==> src/rtl/stage_if_pkg.sv <==
// Shared widths, FSM encoding and output payload for the instruction-fetch stage.
package stage_if_pkg;

  localparam int unsigned ADDR_W     = 32;
  localparam int unsigned INST_W     = 32;
  localparam int unsigned BYTE_W     = 8;
  localparam int unsigned CNT_W      = 3;
  localparam int unsigned INST_BYTES = 4;

  // addi x0,x0,0
  localparam logic [INST_W-1:0] NOP_DEFAULT = 32'h0000_0013;

  typedef enum logic [0:0] {
    IF_FETCH = 1'b0,
    IF_HOLD  = 1'b1
  } if_state_e;

  // Instruction handed to decode
  typedef struct packed {
    logic [ADDR_W-1:0] pc;
    logic [INST_W-1:0] inst;
  } if_out_t;

endpackage

==> src/rtl/stage_if.sv <==
// Instruction fetch: assembles 32-bit words from four little-endian byte reads,
// presents them to decode, holds under stall and flushes on redirect.
module stage_if
  import stage_if_pkg::*;
#(
  parameter logic [ADDR_W-1:0] RESET_PC = 32'h0000_0000,
  parameter logic [INST_W-1:0] NOP_INST = NOP_DEFAULT
) (
  input  logic              clk,
  input  logic              rst_n,
  input  logic              stall_i,
  input  logic              jump_i,
  input  logic [ADDR_W-1:0] jump_addr_i,
  input  logic              mem_grant_i,
  output logic              mem_req_o,
  output logic [ADDR_W-1:0] mem_addr_o,
  input  logic [BYTE_W-1:0] mem_rdata_i,
  output logic              valid_o,
  output logic [ADDR_W-1:0] pc_o,
  output logic [INST_W-1:0] inst_o
);

  if_state_e         state_q, state_d;
  logic [ADDR_W-1:0] fetch_pc_q, fetch_pc_d;
  logic [CNT_W-1:0]  issue_cnt_q, issue_cnt_d;
  logic [CNT_W-1:0]  rx_cnt_q, rx_cnt_d;
  logic              pend_q, pend_d;
  logic [INST_W-1:0] buf_q, buf_d;
  logic              valid_q, valid_d;
  if_out_t           out_q, out_d;

  logic              out_free;
  logic              last_byte;
  logic [INST_W-1:0] word;
  logic [ADDR_W-1:0] next_pc;

  assign out_free  = !valid_q || !stall_i;
  assign last_byte = pend_q && (rx_cnt_q == CNT_W'(INST_BYTES - 1));
  assign word      = {mem_rdata_i, buf_q[INST_W-BYTE_W-1:0]};
  assign next_pc   = fetch_pc_q + ADDR_W'(INST_BYTES);

  assign valid_o = valid_q;
  assign pc_o    = out_q.pc;
  assign inst_o  = out_q.inst;

  // Next-state, byte assembly, output load and memory request
  always_comb begin
    state_d     = state_q;
    fetch_pc_d  = fetch_pc_q;
    issue_cnt_d = issue_cnt_q;
    rx_cnt_d    = rx_cnt_q;
    pend_d      = 1'b0;
    buf_d       = buf_q;
    valid_d     = valid_q;
    out_d       = out_q;
    mem_req_o   = 1'b0;
    mem_addr_o  = fetch_pc_q + ADDR_W'(issue_cnt_q);

    // Presented instruction taken by decode; may be overwritten below
    if (valid_q && !stall_i) begin
      valid_d    = 1'b0;
      out_d.inst = NOP_INST;
    end

    if (jump_i) begin
      // Redirect flushes everything; any byte still in flight is orphaned
      state_d     = IF_FETCH;
      fetch_pc_d  = jump_addr_i;
      issue_cnt_d = '0;
      rx_cnt_d    = '0;
      buf_d       = '0;
      valid_d     = 1'b0;
      out_d.inst  = NOP_INST;
    end else begin
      case (state_q)
        IF_FETCH: begin
          mem_req_o = (issue_cnt_q < CNT_W'(INST_BYTES));
          if (pend_q) begin
            buf_d[{rx_cnt_q[1:0], 3'b000} +: BYTE_W] = mem_rdata_i;
            rx_cnt_d = rx_cnt_q + CNT_W'(1);
          end
          if (last_byte) begin
            if (out_free) begin
              valid_d     = 1'b1;
              out_d.pc    = fetch_pc_q;
              out_d.inst  = word;
              fetch_pc_d  = next_pc;
              issue_cnt_d = '0;
              rx_cnt_d    = '0;
              // Overlap: byte 0 of the next word goes out this cycle
              mem_req_o   = 1'b1;
              mem_addr_o  = next_pc;
            end else begin
              state_d = IF_HOLD;
            end
          end
          if (mem_req_o && mem_grant_i) begin
            issue_cnt_d = issue_cnt_d + CNT_W'(1);
            pend_d      = 1'b1;
          end
        end
        IF_HOLD: begin
          if (out_free) begin
            valid_d     = 1'b1;
            out_d.pc    = fetch_pc_q;
            out_d.inst  = buf_q;
            fetch_pc_d  = next_pc;
            issue_cnt_d = '0;
            rx_cnt_d    = '0;
            state_d     = IF_FETCH;
          end
        end
        default: state_d = IF_FETCH;
      endcase
    end
  end

  // State and datapath registers
  always_ff @(posedge clk or negedge rst_n) begin
    if (!rst_n) begin
      state_q     <= IF_FETCH;
      fetch_pc_q  <= RESET_PC;
      issue_cnt_q <= '0;
      rx_cnt_q    <= '0;
      pend_q      <= 1'b0;
      buf_q       <= '0;
      valid_q     <= 1'b0;
      out_q       <= if_out_t'{pc: '0, inst: NOP_INST};
    end else begin
      state_q     <= state_d;
      fetch_pc_q  <= fetch_pc_d;
      issue_cnt_q <= issue_cnt_d;
      rx_cnt_q    <= rx_cnt_d;
      pend_q      <= pend_d;
      buf_q       <= buf_d;
      valid_q     <= valid_d;
      out_q       <= out_d;
    end
  end

endmodule
==> config.mk <==
export PLATFORM = asap7
export DESIGN_NAME = stage_if
export DESIGN_NICKNAME = d
export VERILOG_FILES = /design/src/rtl/stage_if_pkg.sv /design/src/rtl/stage_if.sv
export SDC_FILE = /design/constraint.sdc
export NUM_CORES = 1
export LEC_CHECK = 0
export BUFFER_PORTS_ARGS = -buffer_cell BUFx2_ASAP7_75t_R
export CAP_MARGIN = 20
export CORE_AREA = 1 1 15.5 15.7
export CORNER = TC
export DETAILED_ROUTE_END_ITERATION = 12
export DIE_AREA = 0 0 16.5 16.7
export GPL_ROUTABILITY_DRIVEN = 0
export HOLD_SLACK_MARGIN = 15.0
export PLACE_DENSITY_LB_ADDON = 0.15
export SYNTH_ARGS = -nofsm -noshare
export SYNTH_HDL_FRONTEND = slang
export SYNTH_SLANG_ARGS = --single-unit
export TNS_END_PERCENT = 5
==> constraint.sdc <==
# times in ps, capacitances in fF
create_clock -name clk -period 425 [get_ports clk]
set_clock_uncertainty 10 [all_clocks]
set_input_delay 63.75 -clock clk [delete_from_list [all_inputs] [get_ports clk]]
set_output_delay 63.75 -clock clk [all_outputs]
set_load 10 [all_outputs]
### After elaboration in Yosys (flattened, before gate mapping)

Index checks and enable logic that the tools add are counted.

* add/subtract/negate cells: 5
* $mul: 0
* divide/modulo/power cells: 0
* order comparisons: 1
* equal/unequal tests: 7
* shifts and indexed selects: 2
* multiplexer cells: 49
* bitwise logic cells: 2
* reduce and logical (&&, ||, !) cells: 9

Operator list (number)
* $mux 32: 12
* $mux 64: 3
* $pmux 64 s2: 1
* $pmux 32 s2: 1
* $mux 3: 11
* $add 32x3->32: 1
* $add 32x3->32 const B: 1
* $bwmux 32: 1
* $shift 8x7->32 const A: 1
* $shiftx 8x7->32: 1
* $mux 1: 16
* $pmux 3 s2: 2
* $neg 5->7: 1
* $add 3x1->3 const B: 2
* $ne 2x2->1 const B: 3
* $pmux 1 s2: 2
* $reduce_and 4->1: 1
* $eq 3x2->1 const B: 1
* $logic_and 1x1->1: 3
* $lt 3x3->1 const B: 1
* $ne 3x2->1 const B: 1
* $ne 3x3->1 const B: 1
* $logic_not 1->1: 2
* $ne 2x1->1 const B: 1
* 4 further kinds: 5

* bits in registers: 137
* bits in latches: 0
* RAM bits: 0
* bits in read-only memories: 0
* output and inout bits: 98
* word-level logic and storage cells: 84
* memories: 0

### Longest topological paths before layout

Gate-level depths: netlist of run 1.

* depth after elaboration: 10
* mapped depth: 8
* depth with buffers taken out: 6

### Least setup slack after synthesis of run 1

OpenSTA, ideal clock, no wires.

* kind: register to output
* start point: reg fetch_pc_q[13]
* end point: out mem_addr_o[31]
* arrival: 358.6 ps
* path slack: -7.4 ps
* cell stages (with the launch flop): 9
* path buffers: 2
* path through: DFFASRHQNx1 > BUFx6f > OR5x1 > BUFx3 > OR3x2 > OR5x1 > OR2x2 > AO21x1 > XOR2x2

* longest elaborated chain between the ends: 5
* elaborated cells on any way between the ends: 6
* those cells by class: add/sub (2); mux (4)

RTL lines
* start, declared: line stage_if.sv:24 `logic [ADDR_W-1:0] fetch_pc_q, fetch_pc_d;`
* start signal, assigned: line stage_if.sv:131 `fetch_pc_q <= fetch_pc_d;`
* $add 32x3->32, on equally long branches: line stage_if.sv:57, stage_if.sv:40
* $mux 32: line stage_if.sv:83 `if (out_free) begin`
* $mux 32: line stage_if.sv:82 `if (last_byte) begin`
* $mux 32: line stage_if.sv:75 `case (state_q)`
* $mux 32 (*): line stage_if.sv:65 `if (jump_i) begin`
* end, declared: line stage_if.sv:16 `output logic [ADDR_W-1:0] mem_addr_o,`

Mark *: on every way between the ends. The rest lies on a longest branch, timed or not.

### Worst setup path in the final report of run 1

* start point: reg fetch_pc_q[8]
* end point: out mem_addr_o[31]

Same word-level chain as after synthesis.

==> metrics.yaml, run 1 <==
status:
  status: "finished, violations left"
  failed_checks: "negative setup slack"
yosys:
  yosysWarningCount: 1
  ys_ff_latch: 137
  syn_avg_cell_area_um2: 0.143
  synth_cells: 797
  yosysUniqueCellTypes: 34
  synth_area_um2: 114
  seq_area_frac_synth_pct: 45.6
critical_path:
  crit_type: "reg2out"
  crit_slowest_cell: "DFFASRHQNx1"
  reg2reg_slack_ps: 64
  critical_path_arrival_ps: 416
  r2r_cells: 7
  r2r_end: "fetch_pc_q[31]"
  crit_fanout: 7
  reg2reg_from: "fetch_pc_q[8]"
  worstPathRequired_ps: 351
  cp_cell_sequence: "OR4x2 -> OR3x2 -> OR5x1 -> OR2x2 -> AO21x1 -> XOR2x2 -> BUFx6f"
  end_kind: "output pin"
  slowest_delay_ps: 61
  worstSetupStartpointType: "register"
timing:
  slew_headroom_pct: 32.8
  rsz0062_at_grt: "true"
  tightestPinTransition_ps: 215
  fmax_ghz: 2.04
  period_share_pct: 115
  setup_violations: 29
  layout_setup_ws_ps: -64.3
  layout_min_cycle_time_ps: 489
  maxSlewViolCount: 0
  report.final.hold_viol_count: 0
placed_design:
  place_ws_ps: 7.59
  dp.cells: 1200
  dp_hpwl_mm: 1.90
  placed_area_um2: 136
  io_buffers: 142
global_route:
  first_global_vias: 8318
  grt_pass1_wl_mm: 4.21
  grt_max_degree: 57
  overflow: 0
  track_usage_pct: 11.9
die:
  initial_core_util_pct: 54.0
  die-area_um2: 276
  pin_count: 143
  die_y_um: 16.7
  die-width_um: 16.5
  rows: 54
  design.core.area_um2: 211
finish:
  layout.nets: 1225
  fin_area_um2: 149
  drive_gt1_share_pct: 41.8
  synthToLayoutAreaGrowth_pct: 31.0
  diodes: 0
  fin_cells: 1299
route:
  wl_m3_mm: 1.42
  routed_wirelength_mm: 2.71
  final_antenna_net_count: 0
  viasPerCell: 7.02
  dr.max_layer_used: "M5"
  drt_iter0_drc: 178
  first_pass_iters: 4
  drt-m2-wl_um: 926
  dr_wl_m4_um: 289
  drc: 0
  vias: 9116
  avgRoutedWirePerCell_um: 2.08
cts:
  cts_buffers: 17
  max-clock-path-buffers: 2
  cts_tree: "done"
  cts_max_level: 4
  cts.clk_slew.worst_paths_ps: 17
  clockRootBuffer: "BUFx4"
  cts.sinks: 137
  clock_latency_ps: 84
min_path:
  hp-class: "in2async"
pwr:
  seq_power_share_pct: 31.4
  vdd_ir_drop_max_mv: 2.72
  swShare_pct: 36.2
  leakage_nw: 119
  p_sw_mw: 0.313
  combPwrFrac_pct: 26.1
  power.density_mw_per_mm2: 5800
  p_clk_share_pct: 42.5
  internal_power_mw: 0.551
job:
  cap_viol_max_count: 0
## flip-flops by register name, summed over array words and instances (netlist names)
name and cells:
fetch_pc_q 32, pend_q 1, valid_o 1, issue_cnt_q 3, inst_o 32, pc_o 32
rx_cnt_q 3, state_q 1, buf_q 32
## through the flow
step                      hold slack, ps  TNS [ps]  power [mW]  util (%)
after CTS                           15.7     -1137       0.863      70.1
final                               12.2     -1099       0.864      70.7
after global placement              47.2         0       0.478      64.5
after floorplan                     27.1     -4.62       0.424         -
after global routing                15.6     -1434       0.887      70.7
after detailed placement            47.7         0       0.479      64.5
## cells in the mapped netlist
master	instances	area, um2
XOR2x2	6	0.962
AOI211x1	11	1.92
XNOR2x2	18	2.89
OR2x2	16	1.40
OR4x1	20	2.04
NAND2x1	83	7.26
OA21x2	49	5.00
OR5x1	8	0.933
AO221x1	4	0.583
TIEHIx1	1	0.0437
BUFx3	5	0.437
FAx1	1	0.204
AO222x2	9	1.57
OAI22x1	21	3.06
AOI22x1	4	0.583
AOI21x1	8	0.933
OR3x2	1	0.102
DFFASRHQNx1	137	51.9
AO21x1	50	4.37
AND3x1	20	1.75
OAI21x1	10	1.17
AO22x1	3	0.394
AO32x1	16	1.87
INVx1	103	4.51
OA22x2	3	0.437
OR3x1	31	2.71
NAND3x1	1	0.160
AO31x2	1	0.233
OA211x2	44	5.13
NOR2x1	33	2.89
BUFx6f	1	0.146
AND2x2	21	1.84
AO211x2	1	0.233
BUFx2	57	4.16
## layer usage
| layer | up-vias | GRT usage, % |
|---|---|---|
| M7 | - | 0 |
| M1 | 3365 | - |
| M6 | 0 | 0 |
| M2 | 5025 | 27.1 |
| M5 | 0 | 2.88 |
| M4 | 96 | 3.20 |
| M3 | 630 | 25.0 |
## area by class of cell
class / count / area [um2]
fill: 1101 / 61.9
multi-input combinational: 493 / 53.2
sequential: 137 / 51.9
timing repair buffer: 290 / 25.0
tie: 137 / 5.99
inverter: 103 / 4.51
clock buffer: 20 / 3.85
tap: 108 / 3.15
clock inverter: 11 / 1.47
## worst max-delay path: cells and delay by family, from the launching register on
family          cells  cell delay, ps
compound gates      1              24
buf+inv             1              23
simple gates        4             185
xor+xnor            1              36
flops               1              61
## how the worst max path moves through the flow
stage / startpoint / end / slack, ps / depth (start not counted)
detailed placement: fetch_pc_q[14] / mem_addr_o[27] / 8 / 7
CTS: fetch_pc_q[18] / mem_addr_o[25] / -63 / 8
global placement: fetch_pc_q[14] / mem_addr_o[27] / 8 / 7
global route: fetch_pc_q[18] / mem_addr_o[25] / -75 / 8
finish: fetch_pc_q[8] / mem_addr_o[31] / -64 / 7
floorplan: fetch_pc_q[13] / mem_addr_o[31] / -4 / 8
## cells by family (layout without fill, tap and decap cells)
group / Yosys count / after routing / share of synthesized area (%)
compound gates: 234 / 234 / 24.2
simple gates: 234 / 234 / 18.5
buf+inv: 166 / 424 / 8.12
flops: 137 / 137 / 45.6
xor+xnor: 24 / 24 / 3.38
fa+ha+maj: 1 / 1 / 0.179
other cells: 1 / 137 / 0.0384
## repair_timing
| item | CTS | global route |
|---|---|---|
| setup buffers | 6 | 1 |
| gates cloned | 0 | 0 |
| pin swaps | 25 | 18 |
| endpoints found under the hold margin | 122 | 8 |
| hold buffers | 53 | 8 |
| gates resized for setup | 81 | 16 |
| setup endpoints to repair | 31 | 31 |
## power groups by stage
| stage | sequential (mW) | combinational, mW | clock, mW |
|---|---|---|---|
| 5_1_grt | 0.272 | 0.234 | 0.381 |
| 6_report | 0.272 | 0.226 | 0.367 |
| 4_1_cts | 0.272 | 0.222 | 0.370 |
| 3_3_place_gp | 0.277 | 0.201 | 0 |
| 2_1_floorplan | 0.279 | 0.145 | 0 |
| 3_5_place_dp | 0.277 | 0.202 | 0 |
## cell usage in the layout, fill, tap and decap left out, types with 6 or more instances in the layout
cell and n:
BUFx2 174, DFFASRHQNx1 137, TIEHIx1 137, INVx1 103
NAND2x1 82, BUFx3 76, AO21x1 49, OA21x2 49
OA211x2 44, BUFx6f 34, NOR2x1 31, OR3x1 30
OAI22x1 21, OR4x1 19, AND2x2 19, XNOR2x2 18
AND3x1 18, BUFx10 18, AO32x1 16, OR2x2 15
AOI211x1 11, OAI21x1 10, AO222x2 9, OR5x1 8
AOI21x1 8, XOR2x2 6, BUFx4f 6
(Power assumes the default switching activity.)
==> run 2, diff against run 1 <==
- SETUP_SLACK_MARGIN: unset -> 10.0
- SLEW_MARGIN: unset -> 10
==> metrics.yaml, run 2 (same netlist as run 1, synthesis figures left out) <==
timing:
  setup_violations: 29
  maxSlewViolCount: 0
  rsz0062_at_grt: "true"
  fmax_ghz: 2.05
  layout_min_cycle_time_ps: 489
  report.final.hold_viol_count: 0
  slew_headroom_pct: 34.8
  layout_setup_ws_ps: -63.8
  period_share_pct: 115
  tightestPinTransition_ps: 209
finish:
  layout.nets: 1225
  diodes: 0
  drive_gt1_share_pct: 41.9
  layout_commonest_cell: "BUFx2"
  most-common-layout-cells: "BUFx2 (174), DFFASRHQNx1 (137), TIEHIx1 (137)"
  fin_util_pct: 70.7
  synthToLayoutAreaGrowth_pct: 31.1
cts:
  cts.sinks: 137
  cts_tree: "done"
  cts_max_level: 4
  clockRootBuffer: "BUFx4"
  cts_buffers: 17
  cts.clk_slew.worst_paths_ps: 16
  clock_latency_ps: 84
  max-clock-path-buffers: 2
critical_path:
  worstSetupStartpointType: "register"
  crit_type: "reg2out"
  worstPathRequired_ps: 351
  end_kind: "output pin"
  crit_fanout: 7
  r2r_cells: 7
  reg2reg_from: "fetch_pc_q[8]"
  r2r_end: "fetch_pc_q[31]"
  critical_path_arrival_ps: 415
  reg2reg_slack_ps: 64
die:
  rows: 54
  pin_count: 143
  initial_core_util_pct: 54.0
  die_y_um: 16.7
  die-area_um2: 276
  die-width_um: 16.5
  design.core.area_um2: 211
route:
  vias: 9152
  avgRoutedWirePerCell_um: 2.08
  first_pass_iters: 4
  wl_m3_mm: 1.41
  drt_iter0_drc: 190
  final_antenna_net_count: 0
  routed_wirelength_mm: 2.70
  dr_wl_m4_um: 284
  viasPerCell: 7.05
  drt-m2-wl_um: 931
  drc: 0
status:
  failed_checks: "negative setup slack"
  status: "finished, violations left"
min_path:
  hp-class: "in2async"
global_route:
  track_usage_pct: 11.9
  overflow: 0
  grt_max_degree: 57
  grt_pass1_wl_mm: 4.21
  first_global_vias: 8318
placed_design:
  dp_hpwl_mm: 1.90
  io_buffers: 142
pwr:
  leakage_nw: 120
  p_total_mw: 0.864
  vdd_ir_drop_max_mv: 2.72
  power.density_mw_per_mm2: 5790
job:
  cap_viol_max_count: 0
run 2: changes by cell type in the layout (fill, tap and decap cells not counted):
cell,change
NAND2x2,+1
BUFx3,-1
NAND2x1,-1
BUFx6f,+1
run 2: worst max-delay path: stages, from the launching register on:
cell and delay (ps):
DFFASRHQNx1 61, OR4x2 61, OR3x2 45, OR5x1 50, OR2x2 28, AO21x1 24
XOR2x2 36, BUFx6f 23
run 2: where the power goes:
group | internal (mW) | switching (mW) | leakage, nW
clock network | 0.200 | 0.166 | 6.99
logic | 0.0911 | 0.135 | 91.8
registers | 0.260 | 0.0117 | 20.8
run 2: worst max path at each step:
stage	start	to	slack (ps)
global placement	fetch_pc_q[14]	mem_addr_o[27]	8
finish	fetch_pc_q[8]	mem_addr_o[31]	-64
global route	fetch_pc_q[18]	mem_addr_o[25]	-75
floorplan	fetch_pc_q[13]	mem_addr_o[31]	-4
detailed placement	fetch_pc_q[14]	mem_addr_o[27]	8
CTS	fetch_pc_q[18]	mem_addr_o[25]	-63
run 2: cell type report:
class	count	area, um2
clock inverters	11	1.47
repair buffers	290	25.1
inverters	103	4.51
fillers	1100	61.8
well taps	108	3.15
flip-flops and latches	137	51.9
multi-input cells	493	53.2
clock buffers	20	3.85
tie cells	137	5.99
run 2: metal layers:
metal	global-route usage, %	part of all wire [%]
M2	27.1	34
M3	25.0	52
M4	3.20	11
M5	2.88	2.7
M6	0	0
M7	0	0
run 2: repair_timing:
| item | 4_1_cts | 5_1_grt |
|---|---|---|
| setup buffers | 6 | 1 |
| resized for setup | 81 | 19 |
| endpoints found under the setup margin | 31 | 31 |
| pin swaps | 29 | 17 |
| hold buffers | 53 | 8 |
| hold endpoints to repair | 122 | 8 |
run 2: through the flow:
stage	TNS, ps	cells	hold WS (ps)	cell area [um2]	setup WS [ps]
6_report	-1085	1299	13.8	149	-63.8
5_1_grt	-1430	1299	15.6	149	-75.2
4_1_cts	-1137	1290	15.7	148	-62.9
3_5_place_dp	0	1200	47.7	136	7.59
3_3_place_gp	0	1200	47.2	136	8.37
2_1_floorplan	-4.62	933	27.1	120	-4.40
==> run 3, diff against run 2 <==
- clock period: 425 -> 450 ps (I/O delays scaled with it)
==> metrics.yaml, run 3 (same netlist as run 1, synthesis figures left out) <==
status:
  status: "finished, violations left"
  failed_checks: "negative setup slack"
timing:
  slew_headroom_pct: 41.9
  tns_ps: -715
  maxSlewViolCount: 0
  fmax_ghz: 1.99
  report.final.hold_viol_count: 0
  setup_violations: 26
  layout_min_cycle_time_ps: 503
  tightestPinTransition_ps: 186
  period_share_pct: 112
  holdWs_ps: 18.1
  layout_setup_ws_ps: -53.0
  rsz0062_at_grt: "true"
pwr:
  seq_power_share_pct: 31.5
  internal_power_mw: 0.528
  power.density_mw_per_mm2: 5610
  p_total_mw: 0.818
  p_clk_share_pct: 43.5
  swShare_pct: 35.5
  combPwrFrac_pct: 25.0
  vdd_ir_drop_max_mv: 2.44
  p_sw_mw: 0.290
  leakage_nw: 114
critical_path:
  reg2reg_slack_ps: 84
  r2r_end: "fetch_pc_q[31]"
  reg2reg_from: "fetch_pc_q[14]"
  end_kind: "output pin"
  worstSetupStartpointType: "register"
  crit_fanout: 5
  crit_type: "reg2out"
  critical_path_arrival_ps: 425
  worstPathRequired_ps: 373
  r2r_cells: 7
global_route:
  m2_usage_pct: 27.3
  grt_pass1_wl_mm: 4.18
  grt_max_degree: 55
  first_global_vias: 8271
  m4_usage_pct: 3.09
  grt_use_m3_pct: 24.9
  track_usage_pct: 11.9
  grt_busiest_layer: "M2"
  overflow: 0
finish:
  layout.nets: 1194
  multi_input_area_um2: 53.4
  register_area_um2: 51.9
  fillCellCount: 1137
  diodes: 0
  layout_commonest_cell: "BUFx2"
  drive_gt1_share_pct: 40.3
  most-common-layout-cells: "BUFx2 (166), DFFASRHQNx1 (137), TIEHIx1 (137)"
  fin_cells: 1268
  synthToLayoutAreaGrowth_pct: 28.1
die:
  rows: 54
  initial_core_util_pct: 54.0
  pin_count: 143
  die-area_um2: 276
  design.core.area_um2: 211
  die-width_um: 16.5
  die_y_um: 16.7
cts:
  cts_tree: "done"
  clock_latency_ps: 86
  max-clock-path-buffers: 2
  cts_max_level: 4
  cts.clk_slew.worst_paths_ps: 15
  cts.sinks: 137
  clockRootBuffer: "BUFx4"
  cts_buffers: 17
placed_design:
  place_ws_ps: 16.5
  io_buffers: 142
  dp.cells: 1175
  dp_hpwl_mm: 1.86
min_path:
  hp-class: "in2async"
route:
  drc: 0
  vias: 9031
  routed_wirelength_mm: 2.70
  drt_iter0_drc: 188
  viasPerCell: 7.12
  avgRoutedWirePerCell_um: 2.13
  first_pass_iters: 4
  final_antenna_net_count: 0
job:
  cap_viol_max_count: 0
[run 3: cell type report]
cell class,count,share of cell area [%]
multi-input combinational,493,36.6
sequential,137,35.6
timing repair buffer,259,15.0
tie,137,4.11
inverter,103,3.10
clock buffer,23,2.93
tap,108,2.16
clock inverter,8,0.510
[run 3: routing by layer]
metal  wire, um  vias to the layer above
M7            0                        -
M6            0                        0
M5           86                        0
M4          276                      111
M3         1410                      618
M2          924                     4999
M1            -                     3303
[run 3: stage by stage]
step	utilization (%)	instance area [um2]
after floorplan	-	120
final	69.1	146
after CTS	68.7	145
after global placement	63.3	134
after global routing	69.1	146
after detailed placement	63.3	134
[run 3: how the worst max path moves through the flow]
stage	start	to	slack [ps]
finish	fetch_pc_q[14]	mem_addr_o[25]	-53
global route	fetch_pc_q[14]	mem_addr_o[31]	-61
CTS	fetch_pc_q[14]	mem_addr_o[31]	-51
detailed placement	fetch_pc_q[16]	mem_addr_o[31]	17
global placement	fetch_pc_q[17]	mem_addr_o[31]	18
floorplan	fetch_pc_q[13]	mem_addr_o[31]	14
[run 3: power groups by stage]
stage / Combinational [mW] / Clock (mW) / Sequential [mW]
final: 0.205 / 0.356 / 0.258
after global routing: 0.212 / 0.368 / 0.258
after CTS: 0.202 / 0.357 / 0.258
after detailed placement: 0.183 / 0 / 0.264
after global placement: 0.183 / 0 / 0.263
after floorplan: 0.137 / 0 / 0.264
[run 3: repair_timing]
item,4_1_cts,5_1_grt
endpoints found under the setup margin,31,31
resized for setup,67,18
setup buffers,10,1
endpoints found under the hold margin,112,1
hold buffers,50,1
pin swaps,30,14
[run 3: worst max-delay path, stage by stage (launching register included)]
cell,delay (ps)
DFFASRHQNx1,66
OR4x1,50
OR4x1,55
OR2x2,37
OR3x1,38
AND2x2,26
AO32x1,37
BUFx4f,30
